===== config.mk =====
export PLATFORM = ihp-sg13g2
export DESIGN_NAME = quant_sched
export DESIGN_NICKNAME = d
export VERILOG_FILES = /design/src/rtl/quant_sched.sv
export SDC_FILE = /design/constraint.sdc
export NUM_CORES = 1
export LEC_CHECK = 0
export BUFFER_PORTS_ARGS = -buffer_cell sg13g2_buf_1
export CORE_UTILIZATION = 35
export DETAILED_ROUTE_END_ITERATION = 7
export HOLD_SLACK_MARGIN = 0.02
export PLACE_DENSITY = 0.64
export SLEW_MARGIN = 20
export SYNTH_ARGS = -nofsm -noshare
export SYNTH_HDL_FRONTEND = slang
export SYNTH_SLANG_ARGS = --single-unit

===== constraint.sdc =====
create_clock -name clk -period 2.8 [get_ports clk]
set_clock_uncertainty 0.2 [all_clocks]
set_input_delay 0 -clock clk [delete_from_list [all_inputs] [get_ports clk]]
set_output_delay 0 -clock clk [all_outputs]
set_load 0.01 [all_outputs]

===== src/rtl/quant_sched.sv =====
// Frame-level round-robin scheduler that shares one external quantizer
// between two sample producers and registers the results onto an output stream.
module quant_sched #(
    parameter int N         = 16,
    parameter int FRAME_LEN = 8,
    parameter int CNT_W     = 4
) (
    input  logic         clk,
    input  logic         rst_n,
    input  logic         req0_valid,
    input  logic [N-1:0] req0_data,
    output logic         req0_ready,
    input  logic         req1_valid,
    input  logic [N-1:0] req1_data,
    output logic         req1_ready,
    output logic [N-1:0] q_w,
    output logic         q_clear,
    input  logic [N-1:0] q_z,
    output logic         out_valid,
    output logic [N-1:0] out_data,
    output logic         out_src,
    output logic         out_last,
    input  logic         out_ready,
    output logic         busy,
    output logic [7:0]   frame_cnt
);

    typedef enum logic [1:0] {IDLE, RUN, DRAIN} state_t;

    state_t           state;
    state_t           state_nx;
    logic             owner;
    logic             rr;
    logic [CNT_W-1:0] cnt;
    logic             own_valid;
    logic             own_ready;
    logic             accept;
    logic             at_last;
    logic             pick;

    assign own_valid = owner ? req1_valid : req0_valid;
    assign own_ready = !out_valid || out_ready;
    assign accept    = (state == RUN) && own_valid && own_ready;
    assign at_last   = cnt == CNT_W'(FRAME_LEN - 1);
    // Round-robin preferred requester wins if valid, otherwise the other one.
    assign pick      = (rr ? req1_valid : req0_valid) ? rr : ~rr;

    always_ff @(posedge clk or negedge rst_n) begin
        if (!rst_n) begin
            state <= IDLE;
        end else begin
            state <= state_nx;
        end
    end

    always_comb begin
        state_nx = state;
        unique case (state)
            IDLE: begin
                if (req0_valid || req1_valid) begin
                    state_nx = RUN;
                end
            end
            RUN: begin
                if (accept && at_last) begin
                    state_nx = DRAIN;
                end
            end
            DRAIN: begin
                if (!out_valid || out_ready) begin
                    state_nx = IDLE;
                end
            end
            default: state_nx = IDLE;
        endcase
    end

    always_comb begin
        q_clear    = 1'b1;
        q_w        = '0;
        req0_ready = 1'b0;
        req1_ready = 1'b0;
        busy       = state != IDLE;
        if (state == RUN) begin
            q_clear    = 1'b0;
            q_w        = owner ? req1_data : req0_data;
            req0_ready = !owner && own_ready;
            req1_ready = owner && own_ready;
        end
    end

    always_ff @(posedge clk or negedge rst_n) begin
        if (!rst_n) begin
            owner     <= 1'b0;
            rr        <= 1'b0;
            cnt       <= '0;
            out_valid <= 1'b0;
            out_data  <= '0;
            out_src   <= 1'b0;
            out_last  <= 1'b0;
            frame_cnt <= '0;
        end else begin
            if (state == IDLE && (req0_valid || req1_valid)) begin
                owner <= pick;
                cnt   <= '0;
            end
            if (accept) begin
                out_data  <= q_z;
                out_valid <= 1'b1;
                out_src   <= owner;
                out_last  <= at_last;
                cnt       <= cnt + 1'b1;
                if (at_last) begin
                    rr        <= ~owner;
                    frame_cnt <= frame_cnt + 1'b1;
                end
            end else if (out_ready) begin
                out_valid <= 1'b0;
            end
        end
    end

endmodule


# Word-level counts from Yosys, hierarchy flattened
# Index checks and enable logic that the tools add are counted.
# word_totals
regBits	35
latch_bits	0
ram_bits	0
mem_bits_ro	0
output_inout_bits	47
memories	0
# classes
n_addsub	2
mul	0
div_mod_pow	0
magnitude_cmp	0
n_eq_ne	6
shift	0
muxes	16
bitwise_logic	2
reduce_logical	16
# ops
op	n
two-way mux 16 bit	2
adder 8 x 1 -> 8 bit, second input constant	1
two-way mux 1 bit	8
two-way mux 4 bit	2
logical AND 1 bit	6
two-way mux 2 bit	3
!= test 2 bit, second input constant	3
case mux 2 bit (3 select lines)	1
nonzero test 2 bit	3
adder 4 x 1 -> 4 bit, second input constant	1
equality test 4 x 3 -> 1 bit, second input constant	1
AND reduction 3 bit	1
equality test 2 x 1 -> 1 bit, second input constant	1
equality test 2 bit, second input constant	1
logical NOT 1 bit	2
logical NOT 2 bit	1
logical OR 1 bit	2
inverter 1 bit	2
AND reduction 2 bit	1

# Longest topological paths before layout
# Gate-level depths: netlist of the first run.
# logic_depth
depth_word	6
depth_mapped	6

# Least setup slack after synthesis of the first run
# OpenSTA, ideal clock, no wires.
# synth_timing
kind	register to register
start	reg state[0]
end	reg frame_cnt[5]
setup_ns	0.124
arrival_time_ns	0.806
required_ns	2.476
path_slack_ns	1.670
stages_incl_launch_ff	7
n_path_buf	2
path_cell_list	dfrbpq_1 > nor2b_2 > and3_1 > buf_8 > buf_16 > nand4_1 > xnor2_1
# synth_between
elab_chain_len	4
# synth_rtl
element	line_no	rtl
start: declaration	30	state_t state;
start signal: assignment	52	state <= state_nx;
equality test 2 x 1 -> 1 bit	43	assign accept = (state == RUN) && own_valid && own_ready;
logical AND 1 bit (2 in a row)	43	
AND reduction 2 bit (no source line)	n/a	
end signal: assignment	115	frame_cnt <= frame_cnt + 1'b1;
end: declaration	25	output logic [7:0] frame_cnt
# No other way between the ends.
# A chain may end at the register's enable or synchronous reset.

# Final worst setup path of the first run
# layout_timing
start	reg owner
end	out q_w[14]
# layout_between
elab_chain_len	2
# layout_rtl
element	line_no	rtl
start: declaration	32	logic owner;
start signal: assignment	104	owner <= pick;
two-way mux 16 bit	86	q_w = owner ? req1_data : req0_data;
two-way mux 16 bit	84	if (state == RUN) begin
end: declaration	16	output logic [N-1:0] q_w,
# No other way between the ends.

==> impl_summary.txt, run 1 <==
----------------------------------------------------
[Synthesis]
  Gate count of the mapped netlist ... 174
  Synthesis-stage register bit count ... 35
  Syn_nets ... 227
  Mean instance size in the synthesized netlist ... 18.53 sq um
  Number of distinct library cell variants in the gate-level netlist after synthesis ... 28
  Share of the yosys chip area belonging to registers ... 53.18%
  Netlist Area Pre-Place ... 3224 sq um
  Number of warnings issued by yosys ... 1

[STA]
  Max Clock Freq ... 0.6641 GHz
  Setup repair after global routing missed its margin ... no
  Pins over their fanout limit ... 0
  Final Max Slew Viols ... 0
  Relative max-transition margin ... 89.05%
  Period utilisation layout ... 53.78%
  Setup TNS ... 0 ns
  Post-route worst hold slack ... 0.02803 ns
  Slew @ Worst Pin ... 0.2745 ns
  Final critical-path setup slack ... 1.294 ns
  Time the worst path needs with I/O delays and setup ... 1.506 ns
  Final setup violation count ... 0
  Final hold violation count ... 0

[Pwr]
  Combinational cell fraction of total power ... 35.2%
  Switching power as a share of total power ... 27.47%
  Worst voltage drop across the vdd grid ... 3.537 mV
  Pwr/cell area ... 429.4 nW/um^2
  Design internal power ... 1372 uW
  Switching power summed over all nets ... 519.9 uW
  Clock Power Share ... 12.8%
  Lkg Pwr ... 0.3169 uW
  Sequential fraction of design power ... 52.0%

[Detailed routing]
  Number of DRC violations after detailed routing ... 0
  Total via count in the routed design ... 1609
  Post-route antenna net violation count ... 0
  DRT iter0 DRCs ... 56
  Wire length after detailed routing ... 7403 microns
  Number of detailed-route iterations in the first pass ... 4
  Routed wire per std cell ... 23.58 microns
  Post-detailed-route via-to-cell ratio ... 5.124

[Critical path]
  Critical path endpoint ... q_w[14]
  Launch point of the critical path ... owner
  FF-to-FF setup slack ... 1.41 ns
  Type of destination of the critical path ... primary output
  Required time of the critical path ... 2.60 ns
  R2r startpoint ... state[0]
  Critical path arrival ... 1.31 ns
  Worst Reg-to-Reg Cells ... 5
  Crit path launch type ... flip-flop
  Type of the worst setup path ... reg2out
  Endpoint of the worst register-to-register path ... frame_cnt[6]
  Maximum fanout along the worst path ... 8

[Clock network]
  Buffer count from post-CTS setup fixing ... 0
  TritonCTS clock tree ... built
  Number of clock buffers inserted by TritonCTS ... 9
  Quantity of gates resized following cts ... 0
  Maximum root-to-sink buffer count ... 2
  Worst-skew pair later-pin latency ... 0.22 ns
  Count of hold buffers inserted by post-cts repair ... 21
  Clock root buffer ... sg13g2_buf_4
  Number of sinks handled by clock tree synthesis ... 35
  Maximum level of the CTS H-tree ... 3
  Post-CTS clock slew at the launch and capture registers of the worst setup and hold paths ... 0.04 ns

[Global route]
  Largest net degree at the start of global routing ... 9
  Antenna violations before repair ... 0
  Total Routing Usage GR ... 6.101%
  Overall overflow remaining after global route ... 0
  First-pass GRT wire length ... 11520 microns
  Via count of the first global-routing pass ... 1797

[Floorplanning]
  Std-Cell Rows ... 25
  Inserted tap cell count ... 0
  Die area ... 17160 sq um
  Floorplan core area ... 9027 sq um
  Chip height ... 131.0 microns
  Chip width ... 131.0 microns
  Number of top-level pins ... 100
  Starting density of the core ... 35.72%

[Layout]
  Number of filler cells placed in the layout ... 513
  Number of nets in the layout ... 364
  Antenna Cells ... 0
  Share of layout cells above drive strength 1 ... 3.822%
  Area grow syn2layout ... 36.69%

[Run status]
  Run status ... finished clean

[Placement]
  Port-buffer cells ... 99
  Gpl congestion ... 0.5959
  HPWL after detailed placement ... 5845 microns
  Post-placement setup slack ... 1.416 ns

[Flow run]
  Max cap viols ... 0

[Worst hold path]
  Worst min-delay path class ... in2out

----------------------------------------------------
==> worst max-delay path, cell delays in order (launching register included) <==
cell	delay (ns)
sg13g2_dfrbpq_1	0.19
sg13g2_buf_1	0.16
sg13g2_buf_1	0.16
sg13g2_buf_1	0.15
sg13g2_buf_1	0.16
sg13g2_nand2b_1	0.10
sg13g2_a21oi_1	0.07
sg13g2_buf_1	0.10
==> synth_stat cells (all sizes together) <==
cell,number,area share [%]
dfrbpq,35,53
a21oi,22,6.2
nand2,21,4.8
nand2b,21,5.9
mux2,18,10
buf,10,4.7
nand3,9,2.5
o21ai,6,1.7
nor2,5,1.2
xnor2,5,2.3
nor3,4,1.1
nand4,3,1.0
xor2,3,1.4
a21o,2,0.79
and2,2,0.56
inv,2,0.34
nor2b,2,0.68
a22oi,1,0.34
and3,1,0.39
and4,1,0.45
or2,1,0.28
==> cells in the final DEF (no fill, tap or decap), types with 2 or more instances in the layout <==
cell,n
sg13g2_a21o_1,2
sg13g2_a21oi_1,22
sg13g2_and2_1,2
sg13g2_buf_1,115
sg13g2_buf_4,9
sg13g2_dfrbpq_1,35
sg13g2_dlygate4sd3_1,21
sg13g2_inv_1,7
sg13g2_mux2_1,18
sg13g2_nand2_1,20
sg13g2_nand2b_1,21
sg13g2_nand3_1,9
sg13g2_nand4_1,3
sg13g2_nor2_1,4
sg13g2_nor3_1,4
sg13g2_o21ai_1,6
sg13g2_xnor2_1,5
sg13g2_xor2_1,3
==> per-layer routing <==
metal   up-vias  global-route usage [%]  wire [microns]
Metal2      702                   14.11            3613
Metal5        -                       0               0
Metal4        0                       0              28
Metal1      900                       -               -
Metal3        7                   10.69            3761
==> how the worst min path moves through the flow <==
stage / slack (ns) / cells past startpoint / from / end
after floorplan: -0.13 / 1 / req0_valid / owner
after global placement: -0.01 / 2 / q_z[6] / out_data[6]
after detailed placement: -0.008 / 2 / q_z[6] / out_data[6]
after CTS: 0.03 / 4 / req1_data[15] / q_w[15]
after global routing: 0.05 / 4 / req1_data[11] / q_w[11]
final: 0.03 / 4 / req1_data[6] / q_w[6]
==> stage by stage <==
step           power, uW  util (%)  area, sq um  instances
3_3_place_gp        1624     43.28         3906        279
2_1_floorplan       1441         -         3224        174
5_1_grt             2008     48.82         4407        314
4_1_cts             1907     48.82         4407        314
3_5_place_dp        1635     43.28         3906        279
6_report            1893     48.82         4407        314
==> area by class of cell <==
| cell class | instances | area [sq um] | share of cell area [%] |
|---|---|---|---|
| sequential | 35 | 1715 | 38.90 |
| multi-input combinational | 127 | 1346 | 30.55 |
| timing repair buffer | 136 | 1178 | 26.72 |
| clock buffer | 9 | 130.6 | 2.964 |
| clock inverter | 5 | 27.22 | 0.6175 |
| inverter | 2 | 10.89 | 0.2470 |
==> sequential cells by signal (all words and copies together) (netlist names) <==
signal     flops
out_last       1
state          2
owner          1
out_valid      1
frame_cnt      8
cnt            4
rr             1
out_src        1
out_data      16
==> cell families after synthesis <==
family                 share of synthesized area (%)
AND/OR/NAND/NOR                                19.02
flip-flops                                     53.18
buffers and inverters                          5.065
AO/OA/AOI/OAI                                  9.003
XOR/XNOR                                       3.602
multiplexers                                   10.13
==> power groups by stage <==
stage	Clock [uW]	Combinational [uW]	Sequential [uW]
after global placement	0	634	990
after detailed placement	0	644	991
final	242	666	984
after floorplan	0	430	1010
after global routing	268	742	998
after CTS	247	676	983
Note: power is estimated with default switching activity, not from simulation.
==> run 2, diff against run 1 <==
- PLACE_DENSITY: 0.64 -> 0.67
- clock period: 2.8 -> 1.3 ns (I/O delays scaled with it)
==> run 2 against run 1 <==
Global-route usage rose by 0.11 points. Flip-flop and latch count did not move. Worst setup slack got worse by 1.2 ns. Clock-buffer cell count did not move. Worst hold slack got worse by 0.0067 ns. Total power rose by 130%. Non-clock buffer count rose by 5. Final cell count rose by 1.6%. Sequential share of layout area fell by 1.5 points. Clock power rose by 110%. Critical endpoint is now out_data[14]. Highest routed layer unchanged.
==> impl_summary.txt, run 2 (synthesis results as in run 1) <==
----------------------------------------------------
[Worst hold path]
  Hold Path Depth ... 4 (unchanged)
  Worst min-delay path class ... in2out
  Start point of the worst hold path ... req1_data[3]

[Critical path]
  Critical path arrival ... 1.15 ns (-0.16 ns)
  Crit path launch type ... flip-flop
  Launch point of the critical path ... state[0]
  Required time of the critical path ... 1.20 ns (-1.40 ns)
  Maximum fanout along the worst path ... 8 (unchanged)
  Type of destination of the critical path ... flip-flop
  FF-to-FF setup slack ... 0.05 ns (-1.36 ns)
  Critical path endpoint ... out_data[14]
  Worst Reg-to-Reg Cells ... 4 (-1)
  Endpoint of the worst register-to-register path ... out_data[14]
  R2r startpoint ... state[0]
  Type of the worst setup path ... reg2reg

[Detailed routing]
  Total via count in the routed design ... 1653 (+2.7%)
  DRT iter0 DRCs ... 99 (+77%)
  Number of detailed-route iterations in the first pass ... 4 (unchanged)
  Post-route antenna net violation count ... 0 (unchanged)
  Wire length after detailed routing ... 7864 microns (+6.2%)
  Routed wire per std cell ... 24.65 microns (+4.6%)
  Number of DRC violations after detailed routing ... 0 (unchanged)
  Post-detailed-route via-to-cell ratio ... 5.182 (+1.1%)

[Layout]
  Area grow syn2layout ... 42.37%
  Share of layout cells above drive strength 1 ... 12.23% (+8.4 points)
  Post-layout utilization of the core ... 50.85% (+2.0 points)
  Number of nets in the layout ... 369 (+1.4%)
  Largest register FFs ... 16 (unchanged)
  Largest reg by FF count ... out_data
  Registers with the most flip-flops ... out_data x16, frame_cnt x8, cnt x4
  Register area ... 1716 sq um (+0.11%)
  Antenna Cells ... 0 (unchanged)
  Most frequent cells in the layout ... sg13g2_buf_1, sg13g2_dfrbpq_1, sg13g2_dlygate4sd3_1
  Multi-input combinational cell area ... 1377 sq um (+2.3%)
  Non-Filler Cell Area, Final ... 4590 sq um (+4.2%)
  Number of filler cells placed in the layout ... 507 (-1.2%)
  Most common cell after layout, fill and taps aside ... sg13g2_buf_1

[Placement]
  Area after detailed placement ... 3968 sq um (+1.6%)
  Gpl congestion ... 0.5994 (+0.59%)
  HPWL after detailed placement ... 6092 microns (+4.2%)
  Port-buffer cells ... 99 (unchanged)

[Global route]
  Overall overflow remaining after global route ... 0 (unchanged)
  Largest net degree at the start of global routing ... 9 (unchanged)
  Antenna violations before repair ... 0 (unchanged)
  Total Routing Usage GR ... 6.212% (+0.11 points)
  Via count of the first global-routing pass ... 1711 (-4.8%)
  First-pass GRT wire length ... 11600 microns (+0.69%)

[Pwr]
  Lkg Pwr ... 0.3092 uW (-2.4%)
  Worst voltage drop across the vdd grid ... 7.371 mV (+110%)
  Clock Power Share ... 12.1% (-0.7 points)
  Sequential fraction of design power ... 49.6% (-2.4 points)
  Pwr/cell area ... 937.4 nW/um^2 (+120%)
  Combinational cell fraction of total power ... 38.4% (+3.2 points)
  Switching power summed over all nets ... 1167 uW (+120%)
  Design internal power ... 3135 uW (+130%)
  Switching power as a share of total power ... 27.12% (-0.34 points)

[STA]
  Pins over their fanout limit ... 0 (unchanged)
  Relative max-transition margin ... 88.60% (-0.46 points)
  Time the worst path needs with I/O delays and setup ... 1.246 ns
  Final setup violation count ... 0 (unchanged)
  Period utilisation layout ... 95.84%
  Final hold violation count ... 0 (unchanged)
  Setup repair after global routing missed its margin ... yes
  Final Max Slew Viols ... 0 (unchanged)
  Max Clock Freq ... 0.8026 GHz
  Slew @ Worst Pin ... 0.2859 ns (+0.01141 ns)

[Clock network]
  Maximum root-to-sink buffer count ... 2 (unchanged)
  TritonCTS clock tree ... built
  Maximum level of the CTS H-tree ... 3 (unchanged)
  Post-CTS clock slew at the launch and capture registers of the worst setup and hold paths ... 0.04 ns (about the same)
  Number of sinks handled by clock tree synthesis ... 35 (unchanged)
  Worst-skew pair later-pin latency ... 0.22 ns (about the same)
  Number of clock buffers inserted by TritonCTS ... 9 (unchanged)
  Clock root buffer ... sg13g2_buf_4

[Floorplanning]
  Chip width ... 131.0 microns (unchanged)
  Starting density of the core ... 35.72% (unchanged)
  Die area ... 17160 sq um (unchanged)
  Std-Cell Rows ... 25 (unchanged)
  Inserted tap cell count ... 0 (unchanged)
  Floorplan core area ... 9027 sq um (unchanged)
  Chip height ... 131.0 microns (unchanged)
  Number of top-level pins ... 100 (unchanged)

[Run status]
  Run status ... finished clean

[Flow run]
  Max cap viols ... 0 (unchanged)

----------------------------------------------------
==> run 2: changes by cell type in the layout (fill, tap and decap cells not counted), moves of 2 or more <==
cell,delta
sg13g2_a21oi_2,+2
sg13g2_buf_8,+4
sg13g2_nor3_1,-2
sg13g2_a21oi_1,-2
sg13g2_buf_2,+12
sg13g2_buf_4,+3
sg13g2_nor3_2,+2
sg13g2_buf_1,-14
==> run 2: routing by layer <==
| layer | global-route usage [%] | wire length, microns | up-vias |
|---|---|---|---|
| Metal4 | 0 | 60 | 0 |
| Metal1 | - | - | 909 |
| Metal3 | 10.48 | 3787 | 10 |
| Metal2 | 14.91 | 4016 | 734 |
| Metal5 | 0 | 0 | - |
==> run 2: per-stage QoR <==
step / hold slack (ns) / cells / worst slack [ns] / total power [uW] / setup TNS (ns)
detailed placement: -0.01040 / 283 / 0.04734 / 3595 / 0
global route: 0.04052 / 319 / -0.01936 / 4556 / -0.05832
floorplan: -0.1280 / 174 / 0.1700 / 3103 / 0
finish: 0.02134 / 319 / 0.05406 / 4303 / 0
global placement: -0.008147 / 283 / 0.09817 / 3554 / 0
CTS: 0.02576 / 318 / -0.01293 / 4213 / -0.07331
==> run 2: worst min path at each step <==
stage	to	slack, ns
after global routing	q_w[2]	0.04
final	q_w[3]	0.02
after detailed placement	out_data[1]	-0.01
after CTS	q_w[2]	0.03
after floorplan	owner	-0.13
after global placement	out_data[2]	-0.008
==> run 2: repair_timing <==
action | CTS | global route
endpoints found under the hold margin | 25 | 0
cloned | 0 | 0
setup buffers | 0 | 1
resized for setup | 11 | 20
hold buffers | 21 | 0
pin swaps | 0 | 1
endpoints found under the setup margin | 10 | 37
==> run 2: power by group through the flow <==
stage | clock network (uW) | logic [uW] | registers (uW)
floorplan | 0 | 927 | 2180
global placement | 0 | 1420 | 2140
detailed placement | 0 | 1460 | 2140
CTS | 535 | 1550 | 2130
global route | 579 | 1810 | 2170
finish | 519 | 1650 | 2130
==> run 2: worst max-delay path, cell delays in order, from the launching register on <==
cell	delay [ns]
sg13g2_dfrbpq_1	0.20
sg13g2_nor2b_2	0.19
sg13g2_and3_2	0.26
sg13g2_buf_8	0.12
sg13g2_mux2_1	0.16
==> run 2: layout make-up <==
cell class              instances  share of cell area (%)
flip-flops and latches         35                   37.39
multi-input cells             127                   30.00
repair buffers                141                   28.81
clock buffers                   9                   2.846
clock inverters                 5                  0.5929
inverters                       2                  0.3557
==> run 3, diff against run 2 <==
- CORE_MARGIN: default -> 20
- CTS_CLUSTER_SIZE: default -> 5
- HOLD_SLACK_MARGIN: 0.02 -> default
==> run 3 against run 2 <==
Worst setup slack worse by 0.0093 ns. Utilization is 2.1 points higher. Clock-buffer cell count stayed put. Clock power hardly changed.
==> impl_summary.txt, run 3 (synthesis results as in run 1) <==
----------------------------------------------------
[Detailed routing]
  Number of detailed-route iterations in the first pass ... 4 (unchanged)
  Post-detailed-route via-to-cell ratio ... 5.277 (+1.8%)
  Wire length after detailed routing ... 7998 microns (+1.7%)
  Routed wire per std cell ... 24.92 microns (+1.1%)
  DRT iter0 DRCs ... 71 (-28%)
  Total via count in the routed design ... 1694 (+2.5%)
  Post-route antenna net violation count ... 0 (unchanged)
  Number of DRC violations after detailed routing ... 0 (unchanged)

[Clock network]
  Post-CTS clock slew at the launch and capture registers of the worst setup and hold paths ... 0.04 ns (about the same)
  Maximum level of the CTS H-tree ... 3 (unchanged)
  Clock root buffer ... sg13g2_buf_4
  Worst-skew pair later-pin latency ... 0.22 ns (about the same)
  TritonCTS clock tree ... built
  Maximum root-to-sink buffer count ... 2 (unchanged)
  Number of clock buffers inserted by TritonCTS ... 9 (unchanged)
  Number of sinks handled by clock tree synthesis ... 35 (unchanged)

[Global route]
  Total Routing Usage GR ... 6.007% (-0.21 points)
  Via count of the first global-routing pass ... 1779 (+4.0%)
  First-pass GRT wire length ... 11840 microns (+2.0%)
  Overall overflow remaining after global route ... 0 (unchanged)
  Antenna violations before repair ... 0 (unchanged)
  Largest net degree at the start of global routing ... 9 (unchanged)

[Pwr]
  Design internal power ... 3119 uW (-0.52%)
  Worst voltage drop across the vdd grid ... 7.022 mV (-4.7%)
  Combinational cell fraction of total power ... 38.3% (about the same)
  Switching power summed over all nets ... 1154 uW (-1.2%)
  Pwr/cell area ... 930.5 nW/um^2 (-0.73%)
  Sequential fraction of design power ... 49.5% (about the same)
  Clock Power Share ... 12.2% (about the same)
  Post-layout power ... 4273 uW (-0.69%)
  Lkg Pwr ... 0.2837 uW (-8.3%)
  Switching power as a share of total power ... 27.00% (-0.13 points)

[STA]
  Final critical-path setup slack ... 0.04473 ns (-0.009326 ns)
  Final Max Slew Viols ... 0 (unchanged)
  Setup TNS ... 0 ns (unchanged)
  Max Clock Freq ... 0.7966 GHz (-0.74%)
  Setup repair after global routing missed its margin ... yes
  Pins over their fanout limit ... 0 (unchanged)
  Period utilisation layout ... 96.56% (+0.72 points)
  Post-route worst hold slack ... 0.02184 ns (+0.0005013 ns)
  Final setup violation count ... 0 (unchanged)
  Time the worst path needs with I/O delays and setup ... 1.255 ns (+0.009326 ns)
  Slew @ Worst Pin ... 0.2270 ns (-0.05892 ns)
  Final hold violation count ... 0 (unchanged)
  Relative max-transition margin ... 90.95% (+2.3 points)

[Layout]
  Largest register FFs ... 16 (unchanged)
  Most frequent cells in the layout ... sg13g2_buf_1, sg13g2_dfrbpq_1, sg13g2_a21oi_1, sg13g2_dlygate4sd3_1, sg13g2_nand2b_1
  Non-Filler Cell Area, Final ... 4592 sq um (about the same)
  Most common cell after layout, fill and taps aside ... sg13g2_buf_1
  Largest reg by FF count ... out_data
  Number of nets in the layout ... 371 (+0.54%)
  Antenna Cells ... 0 (unchanged)
  Share of layout cells above drive strength 1 ... 10.28% (-1.9 points)
  Area grow syn2layout ... 42.43% (about the same)
  Registers with the most flip-flops ... out_data x16, frame_cnt x8, cnt x4

[Floorplanning]
  Die area ... 18490 sq um (+7.8%)
  Chip height ... 136.0 microns (+3.8%)
  Chip width ... 136.0 microns (+3.8%)
  Starting density of the core ... 37.21% (+1.5 points)
  Floorplan core area ... 8666 sq um (-4.0%)
  Inserted tap cell count ... 0 (unchanged)
  Number of top-level pins ... 100 (unchanged)
  Std-Cell Rows ... 24 (-4.0%)

[Worst hold path]
  Worst min-delay path class ... in2out
  Start point of the worst hold path ... req1_data[2]
  Hold Path Depth ... 4 (unchanged)

[Critical path]
  Cell breakdown of the critical path ... dlygate4sd3_1, buf_1, mux2_1, nand3_1, buf_2, nor3_1, xor2_1
  Crit path max-delay cell type ... sg13g2_dlygate4sd3_1
  R2r startpoint ... state[1]
  Launch point of the critical path ... req0_valid
  Crit path launch type ... input pin
  Critical path arrival ... 1.16 ns (about the same)
  Worst Reg-to-Reg Cells ... 5 (+1)
  Maximum fanout along the worst path ... 4 (-4)
  Type of destination of the critical path ... flip-flop
  Type of the worst setup path ... in2reg
  Required time of the critical path ... 1.20 ns (about the same)
  Max stage delay on crit path ... 0.35 ns (+0.09 ns)

[Flow run]
  Max cap viols ... 0 (unchanged)

[Placement]
  HPWL after detailed placement ... 6290 microns (+3.2%)
  Port-buffer cells ... 99 (unchanged)
  Area after detailed placement ... 4003 sq um (+0.87%)
  Post-placement setup slack ... 0.04436 ns (-0.002981 ns)
  Gpl congestion ... 0.4983 (-17%)

[Run status]
  Run status ... finished clean

----------------------------------------------------
-- run 3: repair_timing --
action                                  in CTS  in global routing
resized for setup                            7                 14
setup buffers                                0                  1
hold buffers                                22                  0
endpoints found under the hold margin       27                  0
gates cloned                                 0                  0
endpoints found under the setup margin       8                 20
-- run 3: final timing paths --
kind	end	slack [ns]
worst max-delay path	frame_cnt[7]	0.04
worst min-delay path	q_w[2]	0.02
worst max register to register	owner	0.05
worst min register to register	frame_cnt[7]	0.07
max in group asynchronous	out_data[14]	0.32
min in group asynchronous	out_data[11]	0.29
-- run 3: layout make-up --
cell class | count | area, sq um
inverters | 2 | 12.70
multi-input cells | 127 | 1354
clock inverters | 5 | 27.22
clock buffers | 9 | 130.6
fillers | 498 | 4073
flip-flops and latches | 35 | 1715
repair buffers | 143 | 1354
-- run 3: layer usage --
metal   wire length (microns)  track usage (%)  vias up  part of all wire [%]
Metal4                     87          0.02584        2                   1.1
Metal3                   2801            7.698       26                    35
Metal2                   5106            17.55      754                    64
Metal1                      -                -      912                     -
Metal5                      3                0        -                 0.038
-- run 3: worst max-delay path: cells and delay by family --
kind | cells | cell delay, ns
multiplexers | 1 | 0.13
XOR/XNOR | 1 | 0.12
buffers and inverters | 3 | 0.60
AND/OR/NAND/NOR | 2 | 0.31
-- run 3: power groups by stage --
stage	logic (uW)	clock network, uW	registers, uW
after floorplan	927	0	2180
after global placement	1470	0	2120
after detailed placement	1490	0	2130
after CTS	1590	533	2110
after global routing	1800	564	2140
final	1640	521	2110
-- run 3: per-stage QoR --
step / util [%] / cells
final: 52.99 / 321
after detailed placement: 46.19 / 285
after global routing: 52.99 / 321
after CTS: 52.45 / 321
after global placement: 46.19 / 285
after floorplan: - / 174
